**src/rtl/sparse_result_collector_if.sv**
```systemverilog
// Result-pair stream bundle: unbacked upstream beats in, tagged ready/valid pairs out.
// The collector takes the slave view; the producer/consumer side takes the master view.
interface sparse_result_collector_if #(
    parameter int unsigned DataW = 64,
    parameter int unsigned RowW  = 10,
    parameter int unsigned PairW = 9
);
    logic             in_valid;
    logic             in_zeros;
    logic [DataW-1:0] in_data1;
    logic [DataW-1:0] in_data2;
    logic             out_valid;
    logic             out_ready;
    logic [RowW-1:0]  out_row;
    logic [PairW-1:0] out_pair;
    logic [DataW-1:0] out_data1;
    logic [DataW-1:0] out_data2;
    logic             out_last;

    modport slave (
        input  in_valid, in_zeros, in_data1, in_data2, out_ready,
        output out_valid, out_row, out_pair, out_data1, out_data2, out_last
    );

    modport master (
        output in_valid, in_zeros, in_data1, in_data2, out_ready,
        input  out_valid, out_row, out_pair, out_data1, out_data2, out_last
    );
endinterface

```
**src/rtl/sparse_result_collector.sv**
```systemverilog
// Tags sparse x dense result pairs with row/pair indices and buffers them into a ready/valid
// stream. Optional zero-row expansion (ZFILL state) is enabled by defining ZERO_ROW_EXPAND_EN.
module sparse_result_collector #(
    parameter int unsigned DataW       = 64,
    parameter int unsigned PairsPerRow = 280,
    parameter int unsigned NumRows     = 560,
    parameter int unsigned RowW        = 10,
    parameter int unsigned PairW       = 9,
    parameter int unsigned FifoDepth   = 16
) (
    input  logic                     clk,
    input  logic                     rst,
    sparse_result_collector_if.slave bus,
    output logic                     done_o,
    output logic                     overflow_o,
    output logic                     proto_err_o
);
    localparam int unsigned PtrW = $clog2(FifoDepth);
    localparam int unsigned CntW = PtrW + 1;
    localparam logic [RowW-1:0]  LastRow  = RowW'(NumRows - 1);
    localparam logic [PairW-1:0] LastPair = PairW'(PairsPerRow - 1);
    localparam logic [CntW-1:0]  FullCnt  = CntW'(FifoDepth);

    typedef struct packed {
        logic [RowW-1:0]  row;
        logic [PairW-1:0] pair;
        logic             last;
        logic [DataW-1:0] d1;
        logic [DataW-1:0] d2;
    } entry_t;

    typedef enum logic [1:0] {
        StCollect,
        StDrain,
`ifdef ZERO_ROW_EXPAND_EN
        StZfill,
`endif
        StDone
    } state_e;

    state_e          state_q;
    logic [RowW-1:0] row_cnt_q;
    logic [PairW-1:0] pair_cnt_q;
    logic [CntW-1:0] cnt_q, cnt_d;
    logic [PtrW-1:0] wr_ptr_q, rd_ptr_q;
    logic            done_q, overflow_q, proto_err_q;
    entry_t          mem_q [FifoDepth];
    entry_t          push_ent, head;
    logic            push_req, push, pop, can_push, out_valid;
    logic            pair_last, row_last;
`ifdef ZERO_ROW_EXPAND_EN
    logic [PairW-1:0] zf_cnt_q;
    logic             zf_last;
    assign zf_last = (zf_cnt_q == LastPair);
`endif

    assign pair_last = (pair_cnt_q == LastPair);
    assign row_last  = (row_cnt_q == LastRow);
    assign out_valid = (cnt_q != '0);
    assign pop       = out_valid & bus.out_ready;
    // A pop in the same cycle frees the slot, so a full FIFO still accepts the push.
    assign can_push  = (cnt_q != FullCnt) | pop;
    assign push      = push_req & can_push;
    assign cnt_d     = cnt_q + CntW'(push) - CntW'(pop);

    always_comb begin
        push_req = 1'b0;
        push_ent = '0;
        unique case (state_q)
            StCollect: begin
                push_req      = bus.in_valid;
                push_ent.row  = row_cnt_q;
                push_ent.pair = pair_cnt_q;
                push_ent.last = pair_last;
                push_ent.d1   = bus.in_data1;
                push_ent.d2   = bus.in_data2;
            end
`ifdef ZERO_ROW_EXPAND_EN
            StZfill: begin
                push_req = 1'b1;
                if (bus.in_valid) begin
                    push_ent.row  = row_cnt_q + RowW'(1);
                    push_ent.pair = pair_cnt_q;
                    push_ent.last = pair_last;
                    push_ent.d1   = bus.in_data1;
                    push_ent.d2   = bus.in_data2;
                end else begin
                    push_ent.row  = row_cnt_q;
                    push_ent.pair = zf_cnt_q;
                    push_ent.last = zf_last;
                end
            end
`endif
            default: ;
        endcase
    end

    always_ff @(posedge clk) begin
        if (push) begin
            mem_q[wr_ptr_q] <= push_ent;
        end
    end

    always_ff @(posedge clk) begin
        if (!rst) begin
            state_q     <= StCollect;
            row_cnt_q   <= '0;
            pair_cnt_q  <= '0;
            cnt_q       <= '0;
            wr_ptr_q    <= '0;
            rd_ptr_q    <= '0;
            done_q      <= 1'b0;
            overflow_q  <= 1'b0;
            proto_err_q <= 1'b0;
`ifdef ZERO_ROW_EXPAND_EN
            zf_cnt_q    <= '0;
`endif
        end else begin
            cnt_q <= cnt_d;
            if (push) wr_ptr_q <= wr_ptr_q + PtrW'(1);
            if (pop)  rd_ptr_q <= rd_ptr_q + PtrW'(1);
            unique case (state_q)
                StCollect: begin
                    if (bus.in_valid) begin
                        if (!can_push)    overflow_q  <= 1'b1;
                        if (bus.in_zeros) proto_err_q <= 1'b1;
                        if (pair_last) begin
                            pair_cnt_q <= '0;
                            row_cnt_q  <= row_cnt_q + RowW'(1);
                            if (row_last) state_q <= StDrain;
                        end else begin
                            pair_cnt_q <= pair_cnt_q + PairW'(1);
                        end
                    end else if (bus.in_zeros) begin
`ifdef ZERO_ROW_EXPAND_EN
                        if (pair_cnt_q == '0) begin
                            zf_cnt_q <= '0;
                            state_q  <= StZfill;
                        end else begin
                            proto_err_q <= 1'b1;
                            pair_cnt_q  <= '0;
                            row_cnt_q   <= row_cnt_q + RowW'(1);
                            if (row_last) state_q <= StDrain;
                        end
`else
                        if (pair_cnt_q != '0) proto_err_q <= 1'b1;
                        pair_cnt_q <= '0;
                        row_cnt_q  <= row_cnt_q + RowW'(1);
                        if (row_last) state_q <= StDrain;
`endif
                    end
                end
`ifdef ZERO_ROW_EXPAND_EN
                StZfill: begin
                    if (bus.in_zeros) proto_err_q <= 1'b1;
                    if (bus.in_valid) begin
                        if (!can_push) overflow_q <= 1'b1;
                        // A whole second row cannot be tagged while this fill is still pending.
                        if (pair_last) proto_err_q <= 1'b1;
                        pair_cnt_q <= pair_last ? '0 : pair_cnt_q + PairW'(1);
                    end else if (push) begin
                        if (zf_last) begin
                            row_cnt_q <= row_cnt_q + RowW'(1);
                            state_q   <= row_last ? StDrain : StCollect;
                        end else begin
                            zf_cnt_q <= zf_cnt_q + PairW'(1);
                        end
                    end
                end
`endif
                StDrain: begin
                    if (bus.in_valid || bus.in_zeros) proto_err_q <= 1'b1;
                    if (cnt_d == '0) begin
                        state_q <= StDone;
                        done_q  <= 1'b1;
                    end
                end
                StDone: begin
                    if (bus.in_valid || bus.in_zeros) proto_err_q <= 1'b1;
                end
                default: state_q <= StCollect;
            endcase
        end
    end

    // Gate stale storage so an empty FIFO presents all-zero fields.
    assign head          = out_valid ? mem_q[rd_ptr_q] : '0;
    assign bus.out_valid = out_valid;
    assign bus.out_row   = head.row;
    assign bus.out_pair  = head.pair;
    assign bus.out_last  = head.last;
    assign bus.out_data1 = head.d1;
    assign bus.out_data2 = head.d2;
    assign done_o        = done_q;
    assign overflow_o    = overflow_q;
    assign proto_err_o   = proto_err_q;
endmodule
```
**src/flat_wrapper.sv**
```systemverilog
// flat-port wrapper written by rule: the top's interface ports become plain ports
module sparse_result_collector_flat 
#(
    parameter int unsigned DataW       = 64,
    parameter int unsigned PairsPerRow = 280,
    parameter int unsigned NumRows     = 560,
    parameter int unsigned RowW        = 10,
    parameter int unsigned PairW       = 9,
    parameter int unsigned FifoDepth   = 16
)
  (clk, rst, done_o, overflow_o, proto_err_o, bus_in_valid, bus_in_zeros, bus_in_data1, bus_in_data2, bus_out_ready, bus_out_valid, bus_out_row, bus_out_pair, bus_out_data1, bus_out_data2, bus_out_last);
  sparse_result_collector_if #(.DataW(DataW), .RowW(RowW), .PairW(PairW)) bus_i ();
  input  logic clk;
  input  logic rst;
  output logic done_o;
  output logic overflow_o;
  output logic proto_err_o;
  input wire logic [$bits(bus_i.in_valid)-1:0] bus_in_valid;
  input wire logic [$bits(bus_i.in_zeros)-1:0] bus_in_zeros;
  input wire logic [$bits(bus_i.in_data1)-1:0] bus_in_data1;
  input wire logic [$bits(bus_i.in_data2)-1:0] bus_in_data2;
  input wire logic [$bits(bus_i.out_ready)-1:0] bus_out_ready;
  output wire logic [$bits(bus_i.out_valid)-1:0] bus_out_valid;
  output wire logic [$bits(bus_i.out_row)-1:0] bus_out_row;
  output wire logic [$bits(bus_i.out_pair)-1:0] bus_out_pair;
  output wire logic [$bits(bus_i.out_data1)-1:0] bus_out_data1;
  output wire logic [$bits(bus_i.out_data2)-1:0] bus_out_data2;
  output wire logic [$bits(bus_i.out_last)-1:0] bus_out_last;
  assign bus_i.in_valid = bus_in_valid;
  assign bus_i.in_zeros = bus_in_zeros;
  assign bus_i.in_data1 = bus_in_data1;
  assign bus_i.in_data2 = bus_in_data2;
  assign bus_i.out_ready = bus_out_ready;
  assign bus_out_valid = bus_i.out_valid;
  assign bus_out_row = bus_i.out_row;
  assign bus_out_pair = bus_i.out_pair;
  assign bus_out_data1 = bus_i.out_data1;
  assign bus_out_data2 = bus_i.out_data2;
  assign bus_out_last = bus_i.out_last;
  sparse_result_collector #(.DataW(DataW), .PairsPerRow(PairsPerRow), .NumRows(NumRows), .RowW(RowW), .PairW(PairW), .FifoDepth(FifoDepth)) u_core (.clk(clk), .rst(rst), .bus(bus_i), .done_o(done_o), .overflow_o(overflow_o), .proto_err_o(proto_err_o));
endmodule
```
**config.mk**
```make
export PLATFORM = ihp-sg13g2
export DESIGN_NAME = sparse_result_collector_flat
export DESIGN_NICKNAME = d
export VERILOG_FILES = /design/src/rtl/sparse_result_collector_if.sv /design/src/rtl/sparse_result_collector.sv /design/src/flat_wrapper.sv
export SDC_FILE = /design/constraint.sdc
export NUM_CORES = 2
export LEC_CHECK = 0
export BUFFER_PORTS_ARGS = -buffer_cell sg13g2_buf_2
export CAP_MARGIN = 30
export CORE_MARGIN = 20
export CORE_UTILIZATION = 61
export CTS_CLUSTER_DIAMETER = 150
export CTS_CLUSTER_SIZE = 8
export DETAILED_ROUTE_END_ITERATION = 16
export GPL_ROUTABILITY_DRIVEN = 0
export GPL_TIMING_DRIVEN = 0
export PLACE_DENSITY_LB_ADDON = 0.05
export SLEW_MARGIN = 20
export SYNTH_ARGS = -nofsm -noshare
export SYNTH_HDL_FRONTEND = slang
export SYNTH_SLANG_ARGS = --single-unit
```
**constraint.sdc**
```tcl
create_clock -name clk -period 2 [get_ports clk]
set_clock_uncertainty 0.15 [all_clocks]
set_input_delay 0.4 -clock clk [delete_from_list [all_inputs] [get_ports clk]]
set_output_delay 0.4 -clock clk [all_outputs]
set_load 0.05 [all_outputs]
```
==> out/results.tsv <==
metric	value	unit
maxCapViolations	0	
tightest_slew	0.3936	ns
synth_cells	9493	
start_util	0.6168	
cts_buffer_depth	4	
area_growth	30.51	%
yosys_warnings	1	
dr.pass1.iters	5	
viasPerCell	6.573	
drc	0	
critPathBufInv	8	
ys_seq_area_frac	0.5743	
critPathMaxStageDelay	0.25	ns
status	finished, violations left	
vias	90212	
postRouteWirelength	547500	um
cts_root_buf	buf_16	
hold_path.class	flop to flop	
cts_tree	built	
crit_arrival	1.98	ns
portBuffers	281	
drt_iter0_drc	7349	
crit_required	1.45	ns
place_ws	-1.245	ns
drive_gt1_frac	0.1607	
total_power	127.9	mW
report.final.slew_viol_count	0	
worstSetupEndpointType	output port	
clk_pin_slew	0.02	ns
finalSetupViolCount	2126	
powerDensity	476.7	nW/um^2
cp_cell_sequence	buf_8 > buf_16 > buf_1 > buf_16 > buf_16 > buf_16 > buf_16 > mux4_1 > mux4_1 > and2_2 > buf_8	
fin_crit_sh	1.265	
fmax	0.3951	GHz
relSlewSlack	0.8430	
die-height	620.4	um
htreeDepth	6	
cp-start-kind	flop	
antenna_found_initial	9	
ys_types	36	
nNetsFinal	13839	
path_class	flop to output port	
drtAntennaViolNets	0	
cp_top_family	buffers and inverters	
violations	max-fanout violations, negative setup slack	
grt_max_degree	17	
p_leak	6655	nW
rows	152	
hpwlAfterDp	399100	um
hold_viol_final	0	
numClockSinks	2409	
cts_buffers	383	
fp.dieW	620.4	um
cp_common_cell	buf_16	
grt_pass1_wl	746600	um
rsz0062_at_grt	true	
netlist_area	205500	sq um
drv_fanout	1	
fin_ws	-0.5309	ns
wl_per_cell	39.89	um
post-route-min-period	2.531	ns
cp_slowest_cell	mux4_1	
die-area	384900	sq um
tns	-397.43	ns
syn_area_per_cell	21.65	sq um
synth_flop_cell	dfrbpq_1	
io_pins	285	
clk_latency	0.47	ns
core-area	333200	sq um
tapCellCount	0	
grt_overflow	0	
synth_seq_cells	2409	
grt_usage	0.1696	
ir_drop	18.99	mV
grt_pass1_vias	86206	
hold_slack	0.1288	ns
cp_max_fo	8	
## cells by family after synthesis
logic type	count (synthesis)	share of synthesized area
compound gates	2397	0.1059
simple gates	2799	0.1019
buf+inv	1115	0.07836
flops	2409	0.5743
mux	744	0.1376
other cells	1	0.00003532
xor+xnor	28	0.001978
## what timing repair did
action | in CTS | in global routing
gates resized for setup | 1178 | 852
endpoints found under the hold margin | 517 | 15
endpoints found under the setup margin | 2503 | 2489
gates cloned | 0 | 0
pin swaps | 43 | 60
hold buffers | 98 | 5
setup buffers | 107 | 144
## registers in the layout, summed over array words and instances (netlist names), named ones only
| signal | count |
|---|---|
| u_core.mem_q | 2368 |
| u_core.rd_ptr_q | 4 |
| u_core.done_o | 1 |
| u_core.proto_err_o | 1 |
| u_core.overflow_o | 1 |
| u_core.wr_ptr_q | 4 |
| u_core.row_cnt_q | 10 |
| u_core.cnt_q | 5 |
| u_core.pair_cnt_q | 9 |
| u_core.state_q | 2 |
## path summary, 6_finish.rpt
| path | start | endpoint | slack, ns | cells after the start |
|---|---|---|---|---|
| setup reg to reg | u_core.cnt_q[3] | u_core.mem_q[1][107] | -0.49 | 16 |
| setup / recovery | flop | bus_out_data2[30] | -0.53 | 11 |
| hold / removal | u_core.mem_q[3][69] | u_core.mem_q[3][69] | 0.13 | 2 |
| hold reg to reg | u_core.mem_q[3][69] | u_core.mem_q[3][69] | 0.13 | 2 |
## through the flow
stage,area (sq um),utilization,std cells
final,268200,0.8050,13725
after global routing,268200,0.8050,13725
after CTS,260900,0.7832,13592
after detailed placement,231400,0.6946,12990
after global placement,225500,0.6770,12182
after floorplan,223000,-,11901
## layer usage
layer / wire length [um] / GRT usage / share of wire
Metal3: 218100 / 0.2497 / 0.40
Metal4: 46960 / 0.01789 / 0.086
Metal2: 280900 / 0.4273 / 0.51
Metal5: 1657 / 0.001416 / 0.0030
## cells in the final DEF, fill, tap and decap left out, types with 3 or more instances in the layout
| cell | instances |
|---|---|
| a21oi_1 | 11 |
| a221oi_1 | 3 |
| and2_1 | 69 |
| and2_2 | 87 |
| and4_1 | 5 |
| buf_1 | 778 |
| buf_16 | 647 |
| buf_2 | 380 |
| buf_4 | 357 |
| buf_8 | 664 |
| dfrbpq_1 | 2403 |
| dfrbpq_2 | 6 |
| dlygate4sd3_1 | 103 |
| inv_1 | 8 |
| mux2_1 | 4 |
| mux4_1 | 740 |
| nand2_1 | 2487 |
| nand2_2 | 55 |
| nand3_1 | 8 |
| nand3b_1 | 3 |
| nand4_1 | 12 |
| nor2_1 | 42 |
| nor2b_1 | 7 |
| nor3_1 | 3 |
| nor4_2 | 5 |
| o21ai_1 | 2379 |
| or2_1 | 5 |
| tiehi | 2409 |
| xnor2_1 | 13 |
| xor2_1 | 15 |
## where the power goes
group	switching [mW]	total, mW	internal (mW)
registers	1.48	72.2	70.8
logic	5.96	11.2	5.25
clock network	15.1	44.4	29.2
total	22.6	128	105
## final cells by class
cell class / count / area, sq um
Timing Repair Buffer: 1445 / 22390
Inverter: 8 / 45.36
Fill cell: 11187 / 64960
Tie cell: 2409 / 17480
Antenna cell: 1 / 5.443
Sequential cell: 2409 / 118000
Clock inverter: 1 / 5.443
Clock buffer: 402 / 18230
Buffer: 1082 / 20340
Multi-Input combinational cell: 5968 / 71660
## worst register-to-register path, stage delays in order (launching register included)
cell,delay [ns]
dfrbpq_2,0.18
buf_8,0.07
or2_1,0.10
buf_1,0.09
nor4_2,0.04
buf_8,0.12
buf_8,0.09
buf_8,0.07
nor4_2,0.19
buf_2,0.15
buf_2,0.10
nand2_2,0.13
buf_8,0.16
buf_8,0.13
buf_8,0.13
buf_1,0.24
o21ai_1,0.21
## synthesized netlist by cell type, types with 2 or more instances
master	number	area share
xnor2_1	13	0.00092
nor2_1	43	0.0015
buf_16	17	0.0038
inv_1	7	0.00019
nand2_2	22	0.0012
buf_4	214	0.015
nand2_1	2520	0.089
buf_2	194	0.0086
or3_1	2	0.00012
a221oi_1	3	0.00021
dfrbpq_1	2409	0.57
nor2b_1	7	0.00031
nand3b_1	3	0.00019
xor2_1	15	0.0011
a22oi_1	2	0.00011
a21oi_1	11	0.00049
nand4_1	12	0.00064
a21o_1	2	0.00012
nand3_1	8	0.00035
nor3_1	3	0.00013
and3_1	2	0.00012
buf_8	335	0.038
mux4_1	740	0.14
mux2_1	4	0.00035
nand2b_1	2	0.000088
and4_1	5	0.00035
and2_1	156	0.0069
nor4_1	2	0.00011
o21ai_1	2379	0.11
nor4_2	5	0.00053
buf_1	347	0.012
or2_1	5	0.00022
(Power assumes the default switching activity.)
